Note: the PDK is modified. The flow below ran on IHP SG13G2 with a modified .lib file, in which the cells' delays, pin capacitances and power were randomly rescaled. The results are therefore not those of the original IHP SG13G2. The other PDK files (.lef, .gds, wire RC) are unchanged.

### src/rtl/capture_gate_if.sv
// AXI4-Stream style beat bundle used on both sides of capture_gate.
// Handshake: a beat transfers on a rising aclk edge where tvalid and tready
// are both high; once tvalid is raised, tdata/tlast hold until that edge.
interface capture_gate_if #(
  parameter int DATA_WIDTH = 128
);
  logic [DATA_WIDTH-1:0] tdata;
  logic                  tvalid;
  logic                  tready;
  logic                  tlast;

  // Producer side of the stream.
  modport master (
    output tdata,
    output tvalid,
    output tlast,
    input  tready
  );

  // Consumer side; the ADC source carries no framing, so tlast is not read.
  modport slave (
    input  tdata,
    input  tvalid,
    output tready
  );
endinterface

### src/rtl/capture_gate.sv
// capture_gate: gates a free-running ADC beat stream into one framed capture.
// Flow: arm (latch config) -> wait for trigger -> skip trig_delay valid beats
// (counting the trigger-cycle beat) -> forward capture_len beats through a
// one-deep output register, tlast on the final one. The source never stalls,
// so a beat arriving while the register is full and stalled is dropped and
// flagged on the sticky overflow_o; dropped beats are not counted, so the
// capture always delivers exactly capture_len beats.
module capture_gate #(
  parameter int DATA_WIDTH = 128,
  parameter int LEN_WIDTH  = 16
) (
  input  logic                 aclk,
  input  logic                 aresetn,
  capture_gate_if.slave        s_axis,
  capture_gate_if.master       m_axis,
  input  logic                 arm_i,
  input  logic                 trig_i,
  input  logic                 abort_i,
  input  logic [LEN_WIDTH-1:0] trig_delay_i,
  input  logic [LEN_WIDTH-1:0] capture_len_i,
  output logic                 busy_o,
  output logic                 done_o,
  output logic                 overflow_o,
  output logic [LEN_WIDTH-1:0] beat_count_o,
  output logic [2:0]           state_dbg_o
);

  localparam logic [LEN_WIDTH-1:0] ONE = {{(LEN_WIDTH-1){1'b0}}, 1'b1};

  typedef enum logic [2:0] {
    S_IDLE  = 3'd0,
    S_ARMED = 3'd1,
    S_DELAY = 3'd2,
    S_CAPT  = 3'd3,
    S_DRAIN = 3'd4,
    S_DONE  = 3'd5
  } state_t;

  // Reset: asserts immediately, releases two aclk edges after aresetn rises.
  logic [1:0] rst_sync_q;
  logic       rst_n;

  // Reset synchroniser: async assert, sync deassert.
  always_ff @(posedge aclk or negedge aresetn) begin
    if (!aresetn) rst_sync_q <= 2'b00;
    else          rst_sync_q <= {rst_sync_q[0], 1'b1};
  end

  assign rst_n = rst_sync_q[1];

  state_t                state_q, state_d;
  logic [LEN_WIDTH-1:0]  delay_q, delay_d;
  logic [LEN_WIDTH-1:0]  len_q, len_d;
  logic [LEN_WIDTH-1:0]  cnt_q, cnt_d;
  logic [LEN_WIDTH-1:0]  cnt_inc;
  logic [DATA_WIDTH-1:0] data_q;
  logic                  valid_q;
  logic                  last_q;
  logic                  ovf_q;
  logic                  done_q, done_d;

  logic hs;          // output beat leaves on this edge
  logic slot_free;   // output register can take a new beat this edge
  logic capt_en;     // incoming valid beat belongs to the capture window
  logic load;        // beat is written into the output register
  logic load_last;   // the loaded beat completes the capture
  logic drop;        // beat lost to backpressure
  logic arm_take;    // configuration latched this edge
  logic force_last;  // abort while a beat is stuck in the register

  assign hs        = valid_q & m_axis.tready;
  assign slot_free = ~valid_q | m_axis.tready;
  assign cnt_inc   = cnt_q + ONE;

  // Next-state and control decode; abort wins over arm and trig.
  always_comb begin
    state_d    = state_q;
    delay_d    = delay_q;
    len_d      = len_q;
    cnt_d      = cnt_q;
    done_d     = hs & last_q;
    capt_en    = 1'b0;
    arm_take   = 1'b0;
    force_last = 1'b0;
    load       = 1'b0;
    load_last  = 1'b0;
    drop       = 1'b0;

    case (state_q)
      S_IDLE, S_DONE: begin
        if (abort_i) begin
          state_d = S_IDLE;
        end else if (arm_i) begin
          arm_take = 1'b1;
          state_d  = S_ARMED;
          delay_d  = trig_delay_i;
          len_d    = (capture_len_i == '0) ? ONE : capture_len_i;
          cnt_d    = '0;
        end
      end
      S_ARMED: begin
        if (abort_i) begin
          state_d = S_IDLE;
        end else if (trig_i) begin
          if (delay_q == '0) begin
            // The beat in the trigger cycle is the first captured beat.
            state_d = S_CAPT;
            capt_en = 1'b1;
          end else begin
            // The trigger-cycle beat is the first skipped beat.
            if (s_axis.tvalid) delay_d = delay_q - ONE;
            state_d = (s_axis.tvalid && delay_q == ONE) ? S_CAPT : S_DELAY;
          end
        end
      end
      S_DELAY: begin
        if (abort_i) begin
          state_d = S_IDLE;
        end else if (s_axis.tvalid) begin
          delay_d = delay_q - ONE;
          if (delay_q == ONE) state_d = S_CAPT;
        end
      end
      S_CAPT: begin
        if (abort_i) begin
          // A stalled beat is closed off with tlast; an empty (or emptying)
          // register means there is nothing left to frame.
          if (valid_q && !m_axis.tready) begin
            force_last = 1'b1;
            state_d    = S_DRAIN;
          end else begin
            state_d = S_IDLE;
          end
        end else begin
          capt_en = 1'b1;
        end
      end
      S_DRAIN: begin
        if (hs) state_d = S_DONE;
      end
      default: state_d = S_IDLE;
    endcase

    if (capt_en && s_axis.tvalid) begin
      if (slot_free) begin
        load      = 1'b1;
        cnt_d     = cnt_inc;
        load_last = (cnt_inc == len_q);
        if (load_last) state_d = S_DRAIN;
      end else begin
        drop = 1'b1;
      end
    end
  end

  // FSM state and counters.
  always_ff @(posedge aclk or negedge rst_n) begin
    if (!rst_n) begin
      state_q <= S_IDLE;
      delay_q <= '0;
      len_q   <= '0;
      cnt_q   <= '0;
      done_q  <= 1'b0;
    end else begin
      state_q <= state_d;
      delay_q <= delay_d;
      len_q   <= len_d;
      cnt_q   <= cnt_d;
      done_q  <= done_d;
    end
  end

  // Sticky overflow, cleared only by a new arm.
  always_ff @(posedge aclk or negedge rst_n) begin
    if (!rst_n)        ovf_q <= 1'b0;
    else if (arm_take) ovf_q <= 1'b0;
    else if (drop)     ovf_q <= 1'b1;
  end

  // One-deep output register; contents hold while stalled.
  always_ff @(posedge aclk or negedge rst_n) begin
    if (!rst_n) begin
      valid_q <= 1'b0;
      last_q  <= 1'b0;
      data_q  <= '0;
    end else if (load) begin
      valid_q <= 1'b1;
      last_q  <= load_last;
      data_q  <= s_axis.tdata;
    end else if (hs) begin
      valid_q <= 1'b0;
      last_q  <= 1'b0;
    end else if (force_last) begin
      last_q  <= 1'b1;
    end
  end

  assign s_axis.tready = 1'b1;
  assign m_axis.tdata  = data_q;
  assign m_axis.tvalid = valid_q;
  assign m_axis.tlast  = last_q;

  assign busy_o       = (state_q != S_IDLE);
  assign done_o       = done_q;
  assign overflow_o   = ovf_q;
  assign beat_count_o = cnt_q;
  assign state_dbg_o  = state_q;

endmodule

### src/flat_wrapper.sv
// flat-port wrapper written by rule: the top's interface ports become plain ports
module capture_gate_flat 
#(
  parameter int DATA_WIDTH = 128,
  parameter int LEN_WIDTH  = 16
)
  (aclk, aresetn, arm_i, trig_i, abort_i, trig_delay_i, capture_len_i, busy_o, done_o, overflow_o, beat_count_o, state_dbg_o, s_axis_tdata, s_axis_tvalid, s_axis_tready, m_axis_tdata, m_axis_tvalid, m_axis_tlast, m_axis_tready);
  capture_gate_if #(.DATA_WIDTH(DATA_WIDTH)) s_axis_i ();
  capture_gate_if #(.DATA_WIDTH(DATA_WIDTH)) m_axis_i ();
  input  logic aclk;
  input  logic aresetn;
  input  logic arm_i;
  input  logic trig_i;
  input  logic abort_i;
  input  logic [LEN_WIDTH-1:0] trig_delay_i;
  input  logic [LEN_WIDTH-1:0] capture_len_i;
  output logic busy_o;
  output logic done_o;
  output logic overflow_o;
  output logic [LEN_WIDTH-1:0] beat_count_o;
  output logic [2:0] state_dbg_o;
  input wire logic [$bits(s_axis_i.tdata)-1:0] s_axis_tdata;
  input wire logic [$bits(s_axis_i.tvalid)-1:0] s_axis_tvalid;
  output wire logic [$bits(s_axis_i.tready)-1:0] s_axis_tready;
  output wire logic [$bits(m_axis_i.tdata)-1:0] m_axis_tdata;
  output wire logic [$bits(m_axis_i.tvalid)-1:0] m_axis_tvalid;
  output wire logic [$bits(m_axis_i.tlast)-1:0] m_axis_tlast;
  input wire logic [$bits(m_axis_i.tready)-1:0] m_axis_tready;
  assign s_axis_i.tdata = s_axis_tdata;
  assign s_axis_i.tvalid = s_axis_tvalid;
  assign s_axis_tready = s_axis_i.tready;
  assign m_axis_tdata = m_axis_i.tdata;
  assign m_axis_tvalid = m_axis_i.tvalid;
  assign m_axis_tlast = m_axis_i.tlast;
  assign m_axis_i.tready = m_axis_tready;
  capture_gate #(.DATA_WIDTH(DATA_WIDTH), .LEN_WIDTH(LEN_WIDTH)) u_core (.aclk(aclk), .aresetn(aresetn), .s_axis(s_axis_i), .m_axis(m_axis_i), .arm_i(arm_i), .trig_i(trig_i), .abort_i(abort_i), .trig_delay_i(trig_delay_i), .capture_len_i(capture_len_i), .busy_o(busy_o), .done_o(done_o), .overflow_o(overflow_o), .beat_count_o(beat_count_o), .state_dbg_o(state_dbg_o));
endmodule
### config.mk
export PLATFORM = ihp-sg13g2
export DESIGN_NAME = capture_gate_flat
export DESIGN_NICKNAME = d
export VERILOG_FILES = /design/src/rtl/capture_gate_if.sv /design/src/rtl/capture_gate.sv /design/src/flat_wrapper.sv
export SDC_FILE = /design/constraint.sdc
export NUM_CORES = 1
export LEC_CHECK = 0
export BUFFER_PORTS_ARGS = -buffer_cell sg13g2_buf_2
export CORE_UTILIZATION = 28
export CTS_CLUSTER_SIZE = 6
export DETAILED_ROUTE_END_ITERATION = 7
export HOLD_SLACK_MARGIN = 0.15
export LIB_FILES = /design/modified/sg13g2_stdcell_typ_1p20V_25C.lib
export PLACE_DENSITY = 0.5
export SETUP_SLACK_MARGIN = 0.1
export SLEW_MARGIN = 20
export SYNTH_ARGS = -nofsm -noshare
export SYNTH_HDL_FRONTEND = slang
export SYNTH_SLANG_ARGS = --single-unit
### constraint.sdc
create_clock -name aclk -period 6.4 [get_ports aclk]
set_clock_uncertainty 0.05 [all_clocks]
set_input_delay 0.96 -clock aclk [delete_from_list [all_inputs] [get_ports aclk]]
set_output_delay 0.96 -clock aclk [all_outputs]
set_load 0.01 [all_outputs]
### ihp-sg13g2_excerpts/config.mk
# Some lines of ihp-sg13g2/config.mk
# A value set with ?= is a default, which the design's own settings replace.
export DONT_USE_CELLS += \
sg13g2_lgcp_1 \
sg13g2_sighold \
sg13g2_slgcp_1 \
sg13g2_dfrbp_2
export MIN_ROUTING_LAYER    ?= Metal2
export MAX_ROUTING_LAYER    ?= Metal5
### ihp-sg13g2_excerpts/tech.lef
# Some lines of ihp-sg13g2/lef/sg13g2_tech.lef
LAYER Metal2
  TYPE ROUTING ;
  DIRECTION VERTICAL ;
  PITCH 0.48 ;
  WIDTH 0.20 ;
END Metal2
LAYER Metal3
  TYPE ROUTING ;
  DIRECTION HORIZONTAL ;
  PITCH 0.42 ;
  WIDTH 0.20 ;
END Metal3
LAYER Metal4
  TYPE ROUTING ;
  DIRECTION VERTICAL ;
  PITCH 0.48 ;
  WIDTH 0.20 ;
END Metal4
LAYER Metal5
  TYPE ROUTING ;
  DIRECTION HORIZONTAL ;
  PITCH 0.42 ;
  WIDTH 0.20 ;
END Metal5
# Some lines of ihp-sg13g2/lef/sg13g2_stdcell.lef
SITE CoreSite
  CLASS CORE ;
  SIZE 0.48 BY 3.78 ;
END CoreSite
### ihp-sg13g2_excerpts/setRC.tcl
# Some lines of ihp-sg13g2/setRC.tcl
# kohm/um and pF/um, for estimates until the routed wires are extracted.
set_layer_rc -layer Metal2 -resistance 2.53519E-03 -capacitance 1.69121E-04
set_layer_rc -layer Metal3 -resistance 1.54329E-03 -capacitance 1.82832E-04
set_layer_rc -layer Metal4 -resistance 6.31424E-04 -capacitance 1.66454E-04
set_layer_rc -layer Metal5 -resistance 6.84051E-04 -capacitance 8.57431E-05
set_wire_rc -signal -resistance 2.07259E-03 -capacitance 1.73072E-04
set_wire_rc -clock -resistance 2.48603E-03 -capacitance 1.44812E-04
### ihp-sg13g2_excerpts/modified/cells.lib
/* Modified .lib (not the original IHP SG13G2 values) */
/* An excerpt, not the whole library; the values are the modified ones that the flow read. It holds,
   for a selection of cell families, the type with the most total area after synthesis of the first
   run. Some cells of the worst setup path after layout of the first run are included. Delay tables
   are given for some arcs of that path, cut to the rows and columns near its slews and loads. Of an
   arc's conditions, only those that set its delay on the path are kept. Further tables are
   examples, with their first few index points only. Everything else is left out. */
/* /design/modified/sg13g2_stdcell_typ_1p20V_25C.lib (modified) */
library (sg13g2_stdcell_typ_1p20V_25C) {
  delay_model : table_lookup;
  capacitive_load_unit (1,pf);
  leakage_power_unit : "1pW";
  time_unit : "1ns";
  voltage_unit : "1V";
  input_threshold_pct_fall : 50;
  input_threshold_pct_rise : 50;
  nom_voltage : 1.2;
  output_threshold_pct_fall : 50;
  output_threshold_pct_rise : 50;
  slew_lower_threshold_pct_fall : 20;
  slew_lower_threshold_pct_rise : 20;
  slew_upper_threshold_pct_fall : 80;
  slew_upper_threshold_pct_rise : 80;
  power_lut_template (POWER_7x7ds1) {
    variable_1 : input_transition_time;
    variable_2 : total_output_net_capacitance;
  }
  lu_table_template (TIMING_DELAY_7x7ds1) {
    variable_1 : input_net_transition;
    variable_2 : total_output_net_capacitance;
  }
  power_lut_template (passive_POWER_7x1ds1) {
    variable_1 : input_transition_time;
  }
  cell (sg13g2_a21o_1) {
    area : 12.7008;
    cell_leakage_power : 83.8969;
    pin (X) {
      direction : "output";
      function : "((A1*A2)+B1)";
      timing () {
        related_pin : "A1";
        timing_sense : positive_unate;
        timing_type : combinational;
        cell_rise (TIMING_DELAY_7x7ds1) {
          index_1 ("0.0186, 0.0966");
          index_2 ("0.001, 0.0234, 0.039");
          values ( \
            "0.051692, 0.0969344, 0.125103", \
            "0.0746515, 0.119974, 0.148129" \
          );
        }
      }
    }
    pin (A1) {
      direction : "input";
      capacitance : 0.0032611;
      rise_capacitance : 0.00325198;
      fall_capacitance : 0.00327023;
    }
    pin (A2) {
      direction : "input";
      capacitance : 0.00336881;
      rise_capacitance : 0.00342167;
      fall_capacitance : 0.00331594;
    }
    pin (B1) {
      direction : "input";
      capacitance : 0.00315796;
      rise_capacitance : 0.00323515;
      fall_capacitance : 0.00308077;
    }
  }
  cell (sg13g2_and2_1) {
    area : 9.072;
    cell_leakage_power : 82.566;
    pin (X) {
      direction : "output";
      function : "(A*B)";
      timing () {
        related_pin : "A";
        timing_sense : positive_unate;
        timing_type : combinational;
        cell_rise (TIMING_DELAY_7x7ds1) {
          index_1 ("0.0186, 0.0966, 0.174");
          index_2 ("0.001, 0.0234, 0.039");
          values ( \
            "0.0430934, 0.0878033, 0.11621", \
            "0.0640167, 0.109359, 0.137717", \
            "0.0777472, 0.123627, 0.152131" \
          );
        }
      }
    }
    pin (A) {
      direction : "input";
      capacitance : 0.0030765;
      rise_capacitance : 0.00307869;
      fall_capacitance : 0.0030743;
    }
    pin (B) {
      direction : "input";
      capacitance : 0.00306871;
      rise_capacitance : 0.00313329;
      fall_capacitance : 0.00300412;
    }
  }
  cell (sg13g2_buf_2) {
    area : 9.072;
    pin (X) {
      direction : "output";
      function : "A";
      timing () {
        related_pin : "A";
        timing_sense : positive_unate;
        timing_type : combinational;
        cell_rise (TIMING_DELAY_7x7ds1) {
          index_1 ("0.0186, 0.0966");
          index_2 ("0.001, 0.0468");
          values ( \
            "0.0521435, 0.117368", \
            "0.0869628, 0.153192" \
          );
        }
      }
    }
    pin (A) {
      direction : "input";
      capacitance : 0.00259307;
      rise_capacitance : 0.00263637;
      fall_capacitance : 0.00254976;
    }
  }
  cell (sg13g2_buf_8) {
    area : 23.5872;
    cell_leakage_power : 380.98;
    pin (X) {
      direction : "output";
      function : "A";
    }
    pin (A) {
      direction : "input";
      capacitance : 0.00848012;
      rise_capacitance : 0.00862176;
      fall_capacitance : 0.00833849;
    }
  }
  cell (sg13g2_dfrbpq_1) {
    area : 48.9888;
    cell_leakage_power : 403.308;
    pin (Q) {
      direction : "output";
      function : "IQ";
      timing () {
        related_pin : "CLK";
        timing_sense : non_unate;
        timing_type : rising_edge;
        cell_rise (TIMING_DELAY_7x7ds1) {
          index_1 ("0.0186, 0.0966, 0.174");
          index_2 ("0.001, 0.0234");
          values ( \
            "0.109418, 0.155089", \
            "0.135718, 0.181791", \
            "0.153686, 0.199675" \
          );
        }
      }
    }
    pin (CLK) {
      direction : "input";
      capacitance : 0.0034898;
      rise_capacitance : 0.00374138;
      fall_capacitance : 0.00319628;
      internal_power () {
        rise_power (passive_POWER_7x1ds1) {
          index_1 ("0.0186, 0.0966");
          values ( \
            "0.0107154, 0.0103407" \
          );
        }
      }
    }
    pin (D) {
      direction : "input";
      capacitance : 0.00178872;
      rise_capacitance : 0.00177601;
      fall_capacitance : 0.00180145;
    }
    pin (RESET_B) {
      direction : "input";
      capacitance : 0.00640919;
      rise_capacitance : 0.0064217;
      fall_capacitance : 0.00639876;
    }
    ff (IQ,IQN) {
      clear : "RESET_B'";
      clocked_on : "CLK";
      next_state : "D";
    }
  }
  cell (sg13g2_inv_1) {
    area : 5.4432;
    cell_leakage_power : 39.062;
    pin (Y) {
      direction : "output";
      function : "!(A)";
      timing () {
        related_pin : "A";
        timing_sense : negative_unate;
        timing_type : combinational;
        cell_fall (TIMING_DELAY_7x7ds1) {
          index_1 ("0.0186, 0.0966");
          index_2 ("0.001, 0.0234");
          values ( \
            "0.0133221, 0.0483393", \
            "0.0265884, 0.0789595" \
          );
        }
      }
    }
    pin (A) {
      direction : "input";
      capacitance : 0.00326889;
      rise_capacitance : 0.00332789;
      fall_capacitance : 0.00320991;
    }
  }
  cell (sg13g2_mux2_1) {
    area : 18.144;
    cell_leakage_power : 93.6088;
    pin (X) {
      direction : "output";
      function : "(!S*A0)+(S*A1)";
      timing () {
        related_pin : "S";
        timing_sense : negative_unate;
        timing_type : combinational;
        when : "(A0 * !A1)";
        cell_fall (TIMING_DELAY_7x7ds1) {
          index_1 ("0.174, 0.3294");
          index_2 ("0.001, 0.0234");
          values ( \
            "0.137219, 0.183999", \
            "0.158885, 0.205732" \
          );
        }
      }
      internal_power () {
        related_pin : "S";
        rise_power (POWER_7x7ds1) {
          index_1 ("0.0186, 0.0966");
          index_2 ("0.001, 0.0234, 0.039");
          values ( \
            "0.0129798, 0.013524, 0.0135634", \
            "0.0128492, 0.0133658, 0.0134493" \
          );
        }
      }
    }
    pin (A0) {
      direction : "input";
      capacitance : 0.00408741;
      rise_capacitance : 0.00414982;
      fall_capacitance : 0.00402498;
    }
    pin (A1) {
      direction : "input";
      capacitance : 0.00424038;
      rise_capacitance : 0.00430254;
      fall_capacitance : 0.00417821;
    }
    pin (S) {
      direction : "input";
      capacitance : 0.00742396;
      rise_capacitance : 0.00749199;
      fall_capacitance : 0.00735592;
    }
  }
  cell (sg13g2_nand3_1) {
    area : 9.072;
    cell_leakage_power : 65.3886;
    pin (Y) {
      direction : "output";
      function : "!(A*B*C)";
      timing () {
        related_pin : "B";
        timing_sense : negative_unate;
        timing_type : combinational;
        cell_rise (TIMING_DELAY_7x7ds1) {
          index_1 ("0.0186, 0.0966");
          index_2 ("0.0234, 0.039");
          values ( \
            "0.0679596, 0.0995881", \
            "0.0995888, 0.132072" \
          );
        }
      }
    }
    pin (A) {
      direction : "input";
      capacitance : 0.00325414;
      rise_capacitance : 0.00329479;
      fall_capacitance : 0.00321349;
    }
    pin (B) {
      direction : "input";
      capacitance : 0.00340072;
      rise_capacitance : 0.00351985;
      fall_capacitance : 0.0032816;
    }
    pin (C) {
      direction : "input";
      capacitance : 0.00336646;
      rise_capacitance : 0.00350328;
      fall_capacitance : 0.00322964;
    }
  }
  cell (sg13g2_nor2b_1) {
    area : 9.072;
    pin (Y) {
      direction : "output";
      function : "!(A+!B_N)";
      timing () {
        related_pin : "A";
        timing_sense : negative_unate;
        timing_type : combinational;
        cell_fall (TIMING_DELAY_7x7ds1) {
          index_1 ("0.0186, 0.0966, 0.174");
          index_2 ("0.001, 0.0234, 0.039");
          values ( \
            "0.0225208, 0.0759239, 0.111457", \
            "0.0443716, 0.123382, 0.162001", \
            "0.0561157, 0.158775, 0.204118" \
          );
        }
      }
    }
    pin (A) {
      direction : "input";
      capacitance : 0.00339124;
      rise_capacitance : 0.00347696;
      fall_capacitance : 0.00330551;
    }
    pin (B_N) {
      direction : "input";
      capacitance : 0.00262848;
      rise_capacitance : 0.00266351;
      fall_capacitance : 0.00259346;
    }
  }
  cell (sg13g2_nor3_1) {
    area : 9.072;
    cell_leakage_power : 47.5421;
    pin (Y) {
      direction : "output";
      function : "!(A+B+C)";
    }
    pin (A) {
      direction : "input";
      capacitance : 0.00349274;
      rise_capacitance : 0.00344535;
      fall_capacitance : 0.00354011;
    }
    pin (B) {
      direction : "input";
      capacitance : 0.00350582;
      rise_capacitance : 0.00349467;
      fall_capacitance : 0.00351698;
    }
    pin (C) {
      direction : "input";
      capacitance : 0.00336256;
      rise_capacitance : 0.00345237;
      fall_capacitance : 0.00327275;
    }
  }
  cell (sg13g2_o21ai_1) {
    area : 9.072;
    cell_leakage_power : 50.656;
    pin (Y) {
      direction : "output";
      function : "!((A1+A2)*B1)";
      timing () {
        related_pin : "A1";
        timing_sense : negative_unate;
        timing_type : combinational;
        cell_rise (TIMING_DELAY_7x7ds1) {
          index_1 ("0.0186, 0.0966");
          index_2 ("0.0234, 0.039, 0.0648, 0.108");
          values ( \
            "0.136412, 0.2019, 0.309891, 0.490907", \
            "0.15618, 0.22184, 0.329983, 0.510861" \
          );
        }
      }
      internal_power () {
        related_pin : "B1";
        rise_power (POWER_7x7ds1) {
          index_1 ("0.0186, 0.0966");
          index_2 ("0.001, 0.0234, 0.039");
          values ( \
            "0.00163983, 0.00213711, 0.00212973", \
            "0.00149133, 0.00190857, 0.0019463" \
          );
        }
      }
    }
    pin (A1) {
      direction : "input";
      capacitance : 0.00370871;
      rise_capacitance : 0.0038106;
      fall_capacitance : 0.00360681;
    }
    pin (A2) {
      direction : "input";
      capacitance : 0.00367466;
      rise_capacitance : 0.00388029;
      fall_capacitance : 0.00346903;
    }
    pin (B1) {
      direction : "input";
      capacitance : 0.00353059;
      rise_capacitance : 0.00362958;
      fall_capacitance : 0.0034316;
    }
  }
  cell (sg13g2_or2_1) {
    area : 9.072;
    cell_leakage_power : 87.3202;
    pin (X) {
      direction : "output";
      function : "(A+B)";
      timing () {
        related_pin : "A";
        timing_sense : positive_unate;
        timing_type : combinational;
        cell_rise (TIMING_DELAY_7x7ds1) {
          index_1 ("0.0186, 0.0966, 0.174");
          index_2 ("0.001, 0.0234, 0.039");
          values ( \
            "0.057494, 0.124788, 0.169089", \
            "0.095401, 0.163229, 0.207584", \
            "0.119847, 0.188561, 0.232875" \
          );
        }
      }
    }
    pin (A) {
      direction : "input";
      capacitance : 0.0037525;
      rise_capacitance : 0.00373814;
      fall_capacitance : 0.00376685;
    }
    pin (B) {
      direction : "input";
      capacitance : 0.00349162;
      rise_capacitance : 0.00357042;
      fall_capacitance : 0.00341281;
    }
  }
  cell (sg13g2_tiehi) {
    area : 7.2576;
    cell_leakage_power : 42.9689;
    pin (L_HI) {
      direction : "output";
      function : "1";
    }
  }
  cell (sg13g2_xnor2_1) {
    area : 14.5152;
    cell_leakage_power : 103.227;
    pin (Y) {
      direction : "output";
      function : "!(A^B)";
      timing () {
        related_pin : "A";
        timing_sense : non_unate;
        timing_type : combinational;
        cell_rise (TIMING_DELAY_7x7ds1) {
          index_1 ("0.0186, 0.0966");
          index_2 ("0.001, 0.0234");
          values ( \
            "0.0592917, 0.203192", \
            "0.0893122, 0.238255" \
          );
        }
      }
    }
    pin (A) {
      direction : "input";
      capacitance : 0.00832025;
      rise_capacitance : 0.00836937;
      fall_capacitance : 0.00827113;
    }
    pin (B) {
      direction : "input";
      capacitance : 0.0075307;
      rise_capacitance : 0.00756222;
      fall_capacitance : 0.00749917;
    }
  }
}
(results with the modified .lib)
### Yosys cells after proc, flatten, opt, wreduce, memory -nomap -nowiden

Cells that the tools add are included.

* ROM bits: 0
* output and inout bits: 153
* bits in registers: 185
* word-level logic and storage cells: 99
* bits in writable memories: 0
* latch bits: 0
* memories: 0

* reduce and logical (&&, ||, !) cells: 15
* shift operators: 0
* muxes and demuxes: 54
* equality and inequality tests: 13
* divide/modulo/power cells: 0
* bitwise logic cells: 5
* multipliers: 0
* magnitude comparators: 0
* add/subtract/negate cells: 2

Operators by type and width (count)
* 2-to-1 mux 16 bit: 13
* case mux 16 bit (3 select lines): 1
* 2-to-1 mux 3 bit: 14
* logical NOT 16 bit: 2
* 2-to-1 mux 1 bit: 24
* adder 16 x 1 -> 16 bit (second input constant): 1
* == test 16 x 1 -> 1 bit (second input constant): 1
* == test 16 bit: 1
* subtractor 16 x 1 -> 16 bit (second input constant): 1
* case mux 3 bit (5 select lines): 1
* inequality test 2 bit (second input constant): 6
* nonzero test 3 bit: 3
* AND reduction 7 bit: 1
* == test 3 x 2 -> 1 bit (second input constant): 2
* == test 3 bit (second input constant): 2
* nonzero test 2 bit: 2
* == test 3 x 1 -> 1 bit (second input constant): 1
* logical AND 1 bit: 3
* logical NOT 3 bit: 1
* AND reduction 3 bit: 1
* AND 1 bit: 2
* NOT 1 bit: 2
* case mux 1 bit (2 select lines): 1
* OR reduction 2 bit: 1
* other kinds (2): 2

### Logic depth before layout (Yosys ltp)

Gate-level depths: netlist of the first run.

* depth after elaboration: 10
* mapped depth: 10
* depth with buffers taken out: 6

### Worst setup path before layout of the first run

Ideal clock, no wire load.

* kind: input-to-reg
* from: input abort_i
* to: register u_core.cnt_q[13], in the netlist u_core.beat_count_o[13]
* cell stages on the path: 9
* arrival: 1.911 ns
* path slack: 4.358 ns
* buffers on the path: 3
* library setup time: 0.081 ns
* path through: buf_2 nor2b_1 nand4_1 or3_2 a21oi_2 buf_16 buf_16 mux2_1 a21o_1

* word-level cells in the longest chain between the ends: 4
* elaborated cells on any way between the ends: 8

Ends and longest elaborated chain
* start, declared: line flat_wrapper.sv:14 `input logic abort_i;`
* 2-to-1 mux 1 bit (tied with other cells): line capture_gate.sv:125 `if (abort_i) begin`
* case mux 1 bit (2 select lines) / 2-to-1 mux 16 bit (equally long branches): line capture_gate.sv:89 `case (state_q)`
* logical AND 1 bit / 2-to-1 mux 16 bit (equally long branches): line capture_gate.sv:144, capture_gate.sv:145
* 2-to-1 mux 16 bit (*): line capture_gate.sv:144 `if (capt_en && s_axis.tvalid) begin`
* via u_core.cnt_d[13]: line capture_gate.sv:54 `logic [LEN_WIDTH-1:0] cnt_q, cnt_d;`
* end signal, assigned: line capture_gate.sv:168 `cnt_q <= cnt_d;`
* end, declared: line capture_gate.sv:54

The timed path passes the listed nets; every way through them passes the cells marked *.
A chain may end at the register's enable or synchronous reset.

### Final worst setup path of the first run

* from: input abort_i
* to: register u_core.data_q[105], in the netlist u_core.m_axis.tdata[105]

* word-level cells in the longest chain between the ends: 4
* elaborated cells on any way between the ends: 5

Ends and longest elaborated chain
* 2-to-1 mux 1 bit (on tied branches): line capture_gate.sv:125, capture_gate.sv:102
* case mux 1 bit (2 select lines) (*): line capture_gate.sv:89
* logical AND 1 bit (*): line capture_gate.sv:144
* 2-to-1 mux 1 bit (*): line capture_gate.sv:144
* end signal, assigned: line capture_gate.sv:189 `data_q <= s_axis.tdata;`
* end, declared: line capture_gate.sv:56 `logic [DATA_WIDTH-1:0] data_q;`

Mark *: on every way between the ends. The rest lies on a longest branch, timed or not.

### Cells and area after synthesis of the first run, for the excerpt's cell types

Instances and area
* dfrbpq_1: count 185, total area 9062.9 µm²
* mux2_1: count 157, total area 2848.6 µm²
* o21ai_1: count 38, total area 344.7 µm²
* buf_8: count 13, total area 306.6 µm²
* a21o_1: count 23, total area 292.1 µm²
* nand3_1: count 21, total area 190.5 µm²
* nor3_1: count 19, total area 172.4 µm²
* nor2b_1: count 11, total area 99.8 µm²
* inv_1: count 18, total area 98.0 µm²
* and2_1: count 10, total area 90.7 µm²
* xnor2_1: count 6, total area 87.1 µm²
* buf_2: count 7, total area 63.5 µm²
* or2_1: count 3, total area 27.2 µm²
* tiehi: count 1, total area 7.3 µm²
* types not in the excerpt (26): count 178, total area 2008.2 µm²
* total: count 690, total area 15699.7 µm²

### Cell delays on the worst setup path of the routed design of the first run

With extracted wires. A load is pins plus wire; the timer also models wire resistance, so a delay can differ from the table's value at that load.

* kind: input-to-reg
* arrival at the input port: 0.9600 ns

Arc by arc
* buf_2: pins A->X, edge in and out rise->rise, input wire delay 0.0000 ns, input slew 0.0001 ns, output load 0.0272 pF, arc delay 0.0809 ns, output arrival 1.0410 ns
* nor2b_1: pins A->Y, edge in and out rise->fall, input wire delay 0.0003 ns, input slew 0.0598 ns, output load 0.0179 pF, arc delay 0.0845 ns, output arrival 1.1257 ns
* nand3_1: pins B->Y, edge in and out fall->rise, input wire delay 0.0001 ns, input slew 0.0713 ns, output load 0.0269 pF, arc delay 0.0964 ns, output arrival 1.2222 ns
* inv_1: pins A->Y, edge in and out rise->fall, input wire delay 0.0003 ns, input slew 0.0948 ns, output load 0.0093 pF, arc delay 0.0454 ns, output arrival 1.2679 ns
* o21ai_1: pins A1->Y, edge in and out fall->rise, input wire delay 0.0000 ns, input slew 0.0320 ns, output load 0.0486 pF, arc delay 0.2446 ns, output arrival 1.5126 ns
* buf_1: pins A->X, edge in and out rise->rise, input wire delay 0.0016 ns, input slew 0.3023 ns, output load 0.0551 pF, arc delay 0.2641 ns, output arrival 1.7784 ns
* buf_1: pins A->X, edge in and out rise->rise, input wire delay 0.0022 ns, input slew 0.2135 ns, output load 0.0417 pF, arc delay 0.2135 ns, output arrival 1.9940 ns
* buf_1: pins A->X, edge in and out rise->rise, input wire delay 0.0007 ns, input slew 0.1632 ns, output load 0.0402 pF, arc delay 0.1993 ns, output arrival 2.1940 ns
* buf_1: pins A->X, edge in and out rise->rise, input wire delay 0.0005 ns, input slew 0.1574 ns, output load 0.0647 pF, arc delay 0.2610 ns, output arrival 2.4556 ns
* buf_1: pins A->X, edge in and out rise->rise, input wire delay 0.0009 ns, input slew 0.2487 ns, output load 0.0522 pF, arc delay 0.2471 ns, output arrival 2.7035 ns
* mux2_1: pins S->X, edge in and out rise->fall, input wire delay 0.0011 ns, input slew 0.2024 ns, output load 0.0055 pF, arc delay 0.1505 ns, output arrival 2.8551 ns

* arrival: 2.8552 ns
* data required time: 6.6173 ns
* path slack: 3.7621 ns

(results with the modified .lib)
==> impl_metrics.env, run 1 <==
export IMPL_rsz0062_at_grt="no"
export IMPL_crit_path_max_fanout=8
export IMPL_fin_crit_sh_pct=41.2
export IMPL_clk_pin_slew_ps=30
export IMPL_die_y_um=272
export IMPL_cts_resized=0
export IMPL_clockBufferDepth=3
export IMPL_startpoint_type="input port"
export IMPL_tns_ps=0
export IMPL_path_cells="buf_2 > nor2b_1 > nand3_1 > inv_1 > o21ai_1 > buf_1 > buf_1 > buf_1 > buf_1 > buf_1 > mux2_1"
export IMPL_period_minus_slack_ps=2640
export IMPL_synth_xor_area_share_pct=1.02
export IMPL_worst_path_most_repeated_cell="buf_1"
export IMPL_cpPeakStageDelay_ps=260
export IMPL_timing_final_ws_setup_ps=3760
export IMPL_vias_per_cell=5.88
export IMPL_powerDensity_nw_per_um2=200
export IMPL_cts_hold_buf=1
export IMPL_worstReg2RegStart="u_core.state_dbg_o[1]$_DFF_PN0_"
export IMPL_ys_top_cells_by_count="185 x dfrbpq_1, 157 x mux2_1, 38 x o21ai_1"
export IMPL_cap_violations=0
export IMPL_yosys_area_top_type="dfrbpq_1"
export IMPL_crit_start="abort_i"
export IMPL_synth_top_area_share_pct=57.7
export IMPL_die_area_um2=73900
export IMPL_cts_tree="done"
export IMPL_required_ps=6620
export IMPL_final_nets=1246
export IMPL_grt_pass1_vias=7201
export IMPL_numPortBuffers=318
export IMPL_grt_max_degree=17
export IMPL_core_area_um2=55300
export IMPL_die_w_um=272
export IMPL_num_io_pins=320
export IMPL_clk_latency_ps=350
export IMPL_vdd_ir_drop_max_uv=3460
export IMPL_final_setup_viol_count=0
export IMPL_slew_headroom_pct=83.0
export IMPL_seqCellArea_um2=9060
export IMPL_avgSynthCellArea_um2=22.8
export IMPL_drive_above_1_share_pct=36.3
export IMPL_crit_buf_inv=7
export IMPL_tightest_slew_ps=426
export IMPL_detailed_place_hpwl_um=29400
export IMPL_place_gp_congestion=0.573
export IMPL_synth_seq_cells=185
export IMPL_syn_inst=690
export IMPL_critPathTopFamily="buffers and inverters"
export IMPL_hp_class="reg2reg"
export IMPL_hp_start="u_core.overflow_o$_DFFE_PN0P_"
export IMPL_final_area_um2=19900
export IMPL_hold_violations=0
export IMPL_multiInputGateArea_um2=5710
export IMPL_cts_root_buffer="buf_8"
export IMPL_dr_wl_metal3_um=17600
export IMPL_failed_checks="fanout limit"
export IMPL_synthToLayoutAreaGrowth_pct=27.0
export IMPL_leakagePower_nw=1700
export IMPL_place_area_um2=18300
export IMPL_drcViolationCount=0
export IMPL_drv_fanout=1
export IMPL_cp_arrival_ps=2860
export IMPL_status="finished, violations left"
export IMPL_ys_types=40
export IMPL_first_pass_iters=4
export IMPL_fmax_mhz=379
export IMPL_ant_nets=0
export IMPL_ys_seq_area_share_pct=57.7
export IMPL_clock_sinks=185
export IMPL_grtUsageTotal_pct=6.46
export IMPL_synth_main_ff_cell="dfrbpq_1"
export IMPL_crit_path_end_kind="flip-flop"
export IMPL_vias=6376
export IMPL_cts_made_buffers=49
export IMPL_htreeDepth=5
export IMPL_grt_pass1_wl_um=54200
export IMPL_cts_setup_buffers=0
export IMPL_yosys_warnings=1
export IMPL_place_ws_ps=3340
export IMPL_path_class="in2reg"
export IMPL_muxShareOfSynthArea_pct=19.3
export IMPL_synthSimpleGateAreaFrac_pct=9.82
export IMPL_drt_initial_drc_count=276
export IMPL_grt_antenna_before_repair=0
export IMPL_metal2_length_um=19300
export IMPL_fillers=3506
export IMPL_synth_most_common_cell="dfrbpq_1"
export IMPL_wl_metal4_um=105
export IMPL_grt_ovfl_total=0
export IMPL_final_max_slew_violation_count=0
export IMPL_cp_slowest_cell="buf_1"
export IMPL_tapCellCount=0
export IMPL_insertedDiodeCount=0
export IMPL_drt_wirelength_per_cell_um=34.1
export IMPL_synth_area_um2=15700
export IMPL_start_util_pct=28.4
export IMPL_synth_compound_area_share_pct=6.26
export IMPL_synth_area_leaders="dfrbpq_1 58%, mux2_1 18%, o21ai_1 2.2%"
export IMPL_power_total_mw=3.99
export IMPL_fin_hold_ws_ps=160
export IMPL_drt_total_wl_um=37000
export IMPL_synth_comb_area_leader="multiplexers"
export IMPL_rows=62
-- kinds of logic (layout without fill, tap and decap cells) --
family | Yosys count | in the layout
xor+xnor | 11 | 11
other cells | 1 | 2
simple gates | 158 | 158
compound gates | 95 | 95
buf+inv | 74 | 467
mux | 166 | 166
flops | 185 | 185
-- report_power, final --
group | switching [mW] | internal [mW]
sequential | 0.0990 | 1.78
clock | 0.416 | 1.16
combinational | 0.203 | 0.323
-- cell type report --
cell class	instances	area share [%]
Tie cell	2	0.0728
Timing Repair Buffer	393	17.2
Sequential cell	185	45.5
Clock buffer	56	8.06
Multi-Input combinational cell	430	28.7
Inverter	18	0.492
-- worst paths after layout --
path	to	slack, ps	depth (start not counted)
worst max-delay path	u_core.m_axis.tdata[105]$_DFFE_PN0P_	3760	11
worst min-delay path	u_core.overflow_o$_DFFE_PN0P_	160	2
worst max register to register	u_core.m_axis.tdata[105]$_DFFE_PN0P_	4120	11
worst min register to register	u_core.overflow_o$_DFFE_PN0P_	160	2
max in group asynchronous	u_core.delay_q[15]$_DFFE_PN0P_	4600	6
min in group asynchronous	u_core.m_axis.tdata[26]$_DFFE_PN0P_	260	0
-- per-layer routing --
metal	global-route usage [%]	part of all wire, %	vias to the layer above
Metal5	0	0	-
Metal4	0	0.28	0
Metal3	11.1	48	29
Metal2	15.1	52	2978
Metal1	-	-	3369
-- worst reg2reg max path, stage delays in order (launching register included) --
cell	delay, ps
dfrbpq_1	140
buf_1	140
nor2b_1	140
nand3_1	110
inv_1	50
o21ai_1	240
buf_1	270
buf_1	220
buf_1	200
buf_1	260
buf_1	250
mux2_1	150
-- registers in the layout, indices dropped and copies added, names as in the netlist --
name / flops
u_core.m_axis.tdata: 128
u_core.beat_count_o: 16
u_core.delay_q: 16
u_core.len_q: 16
u_core.state_dbg_o: 3
u_core.rst_sync_q: 2
u_core.done_o: 1
u_core.m_axis.tlast: 1
u_core.m_axis.tvalid: 1
u_core.overflow_o: 1
-- per-stage QoR --
step | util (%) | std cells
floorplan | - | 691
global placement | 33.1 | 1027
finish | 36.0 | 1084
global route | 36.0 | 1084
detailed placement | 33.1 | 1027
CTS | 36.0 | 1084
-- cells in the final DEF, fill, tap and decap left out, types with 10 or more instances in the layout --
| cell type | instances |
|---|---|
| a21oi_1 | 21 |
| buf_16 | 16 |
| buf_2 | 318 |
| nor2b_1 | 11 |
| mux2_1 | 157 |
| and2_1 | 10 |
| a21o_1 | 23 |
| nand2_1 | 19 |
| inv_1 | 18 |
| dfrbpq_1 | 185 |
| nor3_1 | 19 |
| nand3_1 | 21 |
| buf_8 | 33 |
| buf_1 | 74 |
| nor2_1 | 20 |
| o21ai_1 | 38 |
| nand2b_1 | 10 |
Note: power is estimated with default switching activity, not from simulation.
==> inputs of run 2 (changes only) <==
--- a/config.mk
+++ b/config.mk
@@ -5,13 +5,14 @@
 export SDC_FILE = /design/constraint.sdc
 export NUM_CORES = 1
 export LEC_CHECK = 0
+export ABC_AREA = 1
 export BUFFER_PORTS_ARGS = -buffer_cell sg13g2_buf_2
 export CORE_UTILIZATION = 28
 export CTS_CLUSTER_SIZE = 6
 export DETAILED_ROUTE_END_ITERATION = 7
 export HOLD_SLACK_MARGIN = 0.15
 export LIB_FILES = /design/modified/sg13g2_stdcell_typ_1p20V_25C.lib
-export PLACE_DENSITY = 0.5
+export PLACE_DENSITY = 0.53
 export SETUP_SLACK_MARGIN = 0.1
 export SLEW_MARGIN = 20
 export SYNTH_ARGS = -nofsm -noshare
==> constraint.sdc (replaced) <==
create_clock -name aclk -period 2.15 [get_ports aclk]
set_clock_uncertainty 0.05 [all_clocks]
set_input_delay 0.3225 -clock aclk [delete_from_list [all_inputs] [get_ports aclk]]
set_output_delay 0.3225 -clock aclk [all_outputs]
set_load 0.01 [all_outputs]
(results with the modified .lib)
==> impl_metrics.env, run 2 <==
export IMPL_status="finished, violations left"
export IMPL_failed_checks="fanout limit"
export IMPL_drcViolationCount=0
export IMPL_synth_seq_cells=185
export IMPL_htreeDepth=5
export IMPL_fmax_mhz=526
export IMPL_tns_ps=0
export IMPL_drive_above_1_share_pct=31.0
export IMPL_die_area_um2=70400
export IMPL_drt_wirelength_per_cell_um=29.6
export IMPL_worstReg2RegStart="u_core.beat_count_o[0]$_DFF_PN0_"
export IMPL_die_w_um=265
export IMPL_num_io_pins=320
export IMPL_multiInputGateArea_um2=4960
export IMPL_ant_nets=0
export IMPL_tightest_slew_ps=327
export IMPL_final_setup_viol_count=0
export IMPL_vias=7126
export IMPL_grt_pass1_vias=7989
export IMPL_ys_types=26
export IMPL_synthToLayoutAreaGrowth_pct=51.4
export IMPL_fin_crit_sh_pct=88.4
export IMPL_yosys_area_top_type="dfrbpq_1"
export IMPL_synth_area_leaders="dfrbpq_1 61%, mux2_1 17%, nand2_1 5.1%"
export IMPL_fillers=3017
export IMPL_start_util_pct=28.5
export IMPL_min_path_cells=2
export IMPL_synth_area_um2=14800
export IMPL_r2r_cells=16
export IMPL_hold_violations=0
export IMPL_crit_path_max_fanout=5
export IMPL_final_cell_mix="326 x buf_2, 182 x dfrbpq_1, 169 x dlygate4sd3_1, 136 x mux2_1, 105 x nand2_1"
export IMPL_hp_start="u_core.delay_q[10]$_DFFE_PN0P_"
export IMPL_instances_no_fill=1321
export IMPL_synth_top_area_share_pct=61.1
export IMPL_avgSynthCellArea_um2=20.6
export IMPL_clockBufferDepth=3
export IMPL_crit_path_end_kind="flip-flop"
export IMPL_crit_start="m_axis_tready"
export IMPL_required_ps=2360
export IMPL_wl_metal4_um=334
export IMPL_period_minus_slack_ps=1900
export IMPL_cts_tree="done"
export IMPL_hp_class="reg2reg"
export IMPL_grt_antenna_before_repair=0
export IMPL_drt_total_wl_um=39200
export IMPL_metal2_length_um=19700
export IMPL_drv_fanout=1
export IMPL_clk_latency_ps=340
export IMPL_core_area_um2=52100
export IMPL_numPortBuffers=318
export IMPL_detailed_place_hpwl_um=29400
export IMPL_grt_ovfl_total=0
export IMPL_drt_initial_drc_count=272
export IMPL_seqCellArea_um2=9070
export IMPL_yosys_warnings=1
export IMPL_dr_wl_metal3_um=19100
export IMPL_ys_seq_area_share_pct=61.1
export IMPL_synth_most_common_cell="dfrbpq_1"
export IMPL_startpoint_type="input port"
export IMPL_clk_pin_slew_ps=30
export IMPL_grtUsageTotal_pct=7.11
export IMPL_cts_made_buffers=49
export IMPL_final_nets=1482
export IMPL_insertedDiodeCount=0
export IMPL_tapCellCount=0
export IMPL_vdd_ir_drop_max_uv=49800
export IMPL_dp_cells=1084
export IMPL_final_common_cell="buf_2"
export IMPL_slew_headroom_pct=87.0
export IMPL_vias_per_cell=5.39
export IMPL_die_y_um=265
export IMPL_place_gp_congestion=0.613
export IMPL_syn_inst=721
export IMPL_first_pass_iters=4
export IMPL_largest_reg_flops=128
export IMPL_synth_main_ff_cell="dfrbpq_1"
export IMPL_cts_root_buffer="buf_8"
export IMPL_path_class="in2reg"
export IMPL_rsz0062_at_grt="no"
export IMPL_rrSetupSlack_ps=260
export IMPL_powerDensity_nw_per_um2=654
export IMPL_ys_top_cells_by_count="185 x dfrbpq_1, 136 x mux2_1, 105 x nand2_1"
export IMPL_cap_violations=0
export IMPL_final_max_slew_violation_count=0
export IMPL_grt_pass1_wl_um=57200
export IMPL_grt_max_degree=17
export IMPL_cp_arrival_ps=2110
export IMPL_leakagePower_nw=1480
export IMPL_hold_end="u_core.delay_q[10]$_DFFE_PN0P_"
export IMPL_regToRegEndpoint="u_core.state_dbg_o[0]$_DFF_PN0_"
export IMPL_clock_sinks=185
export IMPL_rows=60
## run 2: cell count changes after synthesis, sizes merged, moves of 12 or more
| cell | before | now |
|---|---|---|
| mux2 | 166 | 136 |
| a21o | 23 | 4 |
| nand2b | 10 | 22 |
| nand2 | 20 | 107 |
| nor3 | 21 | 3 |
| buf | 56 | 26 |
| inv | 18 | 85 |
| o21ai | 38 | 53 |
## run 2: metrics by stage
stage	hold WS (ps)	worst slack, ps	utilization [%]	instance area (µm²)	power (mW)
detailed placement	80.5	379	34.5	18000	9.72
CTS	151	132	42.9	22400	14.8
global placement	79.6	454	34.5	18000	9.72
global route	161	94.5	43.1	22500	15.3
finish	151	250	43.1	22500	14.7
floorplan	78.2	521	-	14900	8.16
## run 2: repair_timing
| action | CTS | global route |
|---|---|---|
| gates resized for setup | 0 | 3 |
| hold buffers | 169 | 0 |
| setup buffers | 0 | 11 |
| endpoints found under the setup margin | 0 | 1 |
| endpoints found under the hold margin | 169 | 0 |
## run 2: report_power, final
part           switching (mW)  internal (mW)
sequential              0.528           6.19
clock                    1.25           3.47
combinational            1.21           2.05
total                    2.98           11.7
## run 2: cell families (layout without fill, tap and decap cells)
kind of cell           after synthesis  in the layout  share of synthesized area (%)
flip-flops                         185            185                           61.1
other                                1              2                         0.0489
AND/OR/NAND/NOR                    205            205                           11.5
AO/OA/AOI/OAI                       83             83                           5.24
multiplexers                       136            136                           16.6
buffers and inverters              111            710                           5.51
## run 2: final cells by class
type	count	area share, %
tie	2	0.0646
sequential	185	40.4
multi-input combinational	424	22.1
clock buffer	57	7.18
timing repair buffer	568	28.2
inverter	85	2.10
## run 2: worst max-delay path by stage
stage	endpoint	cells after the start
final	u_core.state_dbg_o[0]$_DFF_PN0_	18
after CTS	u_core.state_dbg_o[0]$_DFF_PN0_	16
after global routing	u_core.state_dbg_o[0]$_DFF_PN0_	18
after detailed placement	u_core.m_axis.tdata[48]$_DFFE_PN0P_	15
after floorplan	u_core.beat_count_o[0]$_DFF_PN0_	0
after global placement	u_core.m_axis.tdata[62]$_DFFE_PN0P_	15
## run 2: worst max-delay path, stage by stage
cell and delay (ps):
dlygate4sd3_1 350, buf_2 100, inv_1 20, nand2_1 80
nand3_1 100, a21oi_1 60, nand2_1 50, a21oi_1 40
nand3_1 60, a21oi_1 60, nand3_1 70, inv_1 30
nand4_1 70, inv_1 30, nand4_1 140, nor2_2 110
a21oi_1 40, dlygate4sd3_1 360
## run 2: routing by layer
metal   share of wire, %  global-route usage (%)  up-vias
Metal3                49                    12.6       81
Metal5                 0                       0        -
Metal2                50                    16.1     3286
Metal1                 -                       -     3759
Metal4              0.85                       0        0
==> inputs of run 3 (changes only) <==
--- a/config.mk
+++ b/config.mk
@@ -7,12 +7,13 @@
 export LEC_CHECK = 0
 export ABC_AREA = 1
 export BUFFER_PORTS_ARGS = -buffer_cell sg13g2_buf_2
+export CORE_ASPECT_RATIO = 0.9
 export CORE_UTILIZATION = 28
 export CTS_CLUSTER_SIZE = 6
 export DETAILED_ROUTE_END_ITERATION = 7
 export HOLD_SLACK_MARGIN = 0.15
 export LIB_FILES = /design/modified/sg13g2_stdcell_typ_1p20V_25C.lib
-export PLACE_DENSITY = 0.53
+export PLACE_DENSITY_LB_ADDON = 0.15
 export SETUP_SLACK_MARGIN = 0.1
 export SLEW_MARGIN = 20
 export SYNTH_ARGS = -nofsm -noshare
(results with the modified .lib)
==> impl_metrics.env, run 3 (synthesis results as in run 2) <==
export IMPL_cp_arrival_ps=2050
export IMPL_dr_wl_metal3_um=17200
export IMPL_failed_checks="fanout limit"
export IMPL_grt_ovfl_total=0
export IMPL_cts_tree="done"
export IMPL_die_area_um2=70400
export IMPL_hold_end="u_core.delay_q[11]$_DFFE_PN0P_"
export IMPL_drcViolationCount=0
export IMPL_htreeDepth=5
export IMPL_multiInputGateArea_um2=4960
export IMPL_cap_violations=0
export IMPL_rsz0062_at_grt="no"
export IMPL_final_max_slew_violation_count=0
export IMPL_hp_start="u_core.delay_q[11]$_DFFE_PN0P_"
export IMPL_place_area_um2=17900
export IMPL_slew_headroom_pct=87.8
export IMPL_instances_no_fill=1303
export IMPL_clk_pin_slew_ps=30
export IMPL_detailed_place_hpwl_um=29600
export IMPL_vias=7078
export IMPL_cts_root_buffer="buf_8"
export IMPL_fin_crit_sh_pct=86.0
export IMPL_final_common_cell="buf_2"
export IMPL_seqCellArea_um2=9060
export IMPL_ant_nets=0
export IMPL_rows=57
export IMPL_hp_class="reg2reg"
export IMPL_startpoint_type="flip-flop"
export IMPL_drv_fanout=1
export IMPL_crit_path_max_fanout=8
export IMPL_final_cell_mix="329 x buf_2, 184 x dfrbpq_1, 166 x dlygate4sd3_1, 136 x mux2_1, 105 x nand2_1"
export IMPL_grtUsageTotal_pct=7.20
export IMPL_insertedDiodeCount=0
export IMPL_grt_pass1_wl_um=58200
export IMPL_vias_per_cell=5.43
export IMPL_core_area_um2=52200
export IMPL_clk_latency_ps=340
export IMPL_numPortBuffers=318
export IMPL_status="finished, violations left"
export IMPL_tightest_slew_ps=305
export IMPL_num_io_pins=320
export IMPL_crit_path_end_kind="flip-flop"
export IMPL_final_area_um2=22300
export IMPL_drive_above_1_share_pct=31.0
export IMPL_first_pass_iters=4
export IMPL_drt_wirelength_per_cell_um=29.9
export IMPL_clock_sinks=185
export IMPL_place_gp_congestion=0.555
export IMPL_fillers=3142
export IMPL_leakagePower_nw=1470
export IMPL_place_ws_ps=285
export IMPL_synthToLayoutAreaGrowth_pct=49.9
export IMPL_drt_total_wl_um=39000
export IMPL_metal2_length_um=21500
export IMPL_min_path_cells=2
export IMPL_dp_cells=1081
export IMPL_hold_violations=0
export IMPL_largest_reg_flops=128
export IMPL_rrSetupSlack_ps=300
export IMPL_power_total_mw=14.6
export IMPL_cts_made_buffers=49
export IMPL_vdd_ir_drop_max_uv=14600
export IMPL_drt_initial_drc_count=272
export IMPL_worstReg2RegStart="u_core.delay_q[1]$_DFFE_PN0P_"
export IMPL_wl_metal4_um=309
export IMPL_tns_ps=0
export IMPL_final_nets=1465
export IMPL_path_class="reg2reg"
export IMPL_grt_pass1_vias=7917
export IMPL_fmax_mhz=541
export IMPL_timing_final_ws_setup_ps=301
export IMPL_r2r_cells=14
export IMPL_final_setup_viol_count=0
export IMPL_required_ps=2350
export IMPL_period_minus_slack_ps=1850
export IMPL_grt_antenna_before_repair=0
export IMPL_powerDensity_nw_per_um2=657
export IMPL_clockBufferDepth=3
export IMPL_die_w_um=278
export IMPL_die_y_um=253
export IMPL_start_util_pct=28.4
export IMPL_regToRegEndpoint="u_core.m_axis.tdata[49]$_DFFE_PN0P_"
export IMPL_grt_max_degree=17
export IMPL_tapCellCount=0
## run 3: cell type report
class,count,area share (%)
Sequential cell,185,40.7
Clock buffer,56,7.21
Tie cell,2,0.0652
Multi-Input combinational cell,424,22.3
Timing Repair Buffer,551,27.6
Inverter,85,2.12
## run 3: report_power, final
| group | total [mW] | internal, mW | switching, mW |
|---|---|---|---|
| clock | 4.69 | 3.47 | 1.22 |
| combinational | 3.24 | 2.04 | 1.20 |
| sequential | 6.70 | 6.19 | 0.515 |
| total | 14.6 | 11.7 | 2.94 |
## run 3: worst max-delay path, stage by stage (launching register included)
cell and delay [ps]:
dfrbpq_1 140, nor2_1 130, nand2_1 100, nor2_2 80, nand2_1 80, nor2b_2 100, and3_1 110, nand2_1 60
inv_1 40, nand2_1 40, a21oi_1 110, nand2_1 180, buf_2 180, buf_1 230, mux2_1 130
## run 3: metal layers
| metal | up-vias | share of wire, % | GRT usage [%] |
|---|---|---|---|
| Metal5 | - | 0 | 0 |
| Metal4 | 0 | 0.79 | 0 |
| Metal3 | 53 | 44 | 11.6 |
| Metal2 | 3299 | 55 | 17.8 |
| Metal1 | 3726 | - | - |
## run 3: stage by stage
stage	utilization (%)	hold slack (ps)
3_3_place_gp	34.4	79.4
4_1_cts	42.6	151
6_report	42.6	150
3_5_place_dp	34.4	80.7
2_1_floorplan	-	78.2
5_1_grt	42.6	161
## run 3: worst max path at each step
stage / from / endpoint / slack [ps] / cells past startpoint
2_1_floorplan: u_core.rst_sync_q[1]$_DFF_PN0_ / u_core.beat_count_o[0]$_DFF_PN0_ / 520 / 0
3_3_place_gp: u_core.delay_q[1]$_DFFE_PN0P_ / u_core.m_axis.tdata[47]$_DFFE_PN0P_ / 330 / 14
3_5_place_dp: u_core.delay_q[1]$_DFFE_PN0P_ / u_core.m_axis.tdata[38]$_DFFE_PN0P_ / 290 / 14
4_1_cts: u_core.delay_q[1]$_DFFE_PN0P_ / u_core.m_axis.tdata[38]$_DFFE_PN0P_ / 280 / 14
5_1_grt: u_core.delay_q[1]$_DFFE_PN0P_ / u_core.m_axis.tdata[49]$_DFFE_PN0P_ / 110 / 14
6_report: u_core.delay_q[1]$_DFFE_PN0P_ / u_core.m_axis.tdata[49]$_DFFE_PN0P_ / 300 / 14
## run 3: what timing repair did
action / in CTS / in global routing
setup endpoints to repair: 0 / 0
hold buffers: 166 / 0
setup buffers: 0 / 0
endpoints found under the hold margin: 167 / 0
resized for setup: 0 / 0
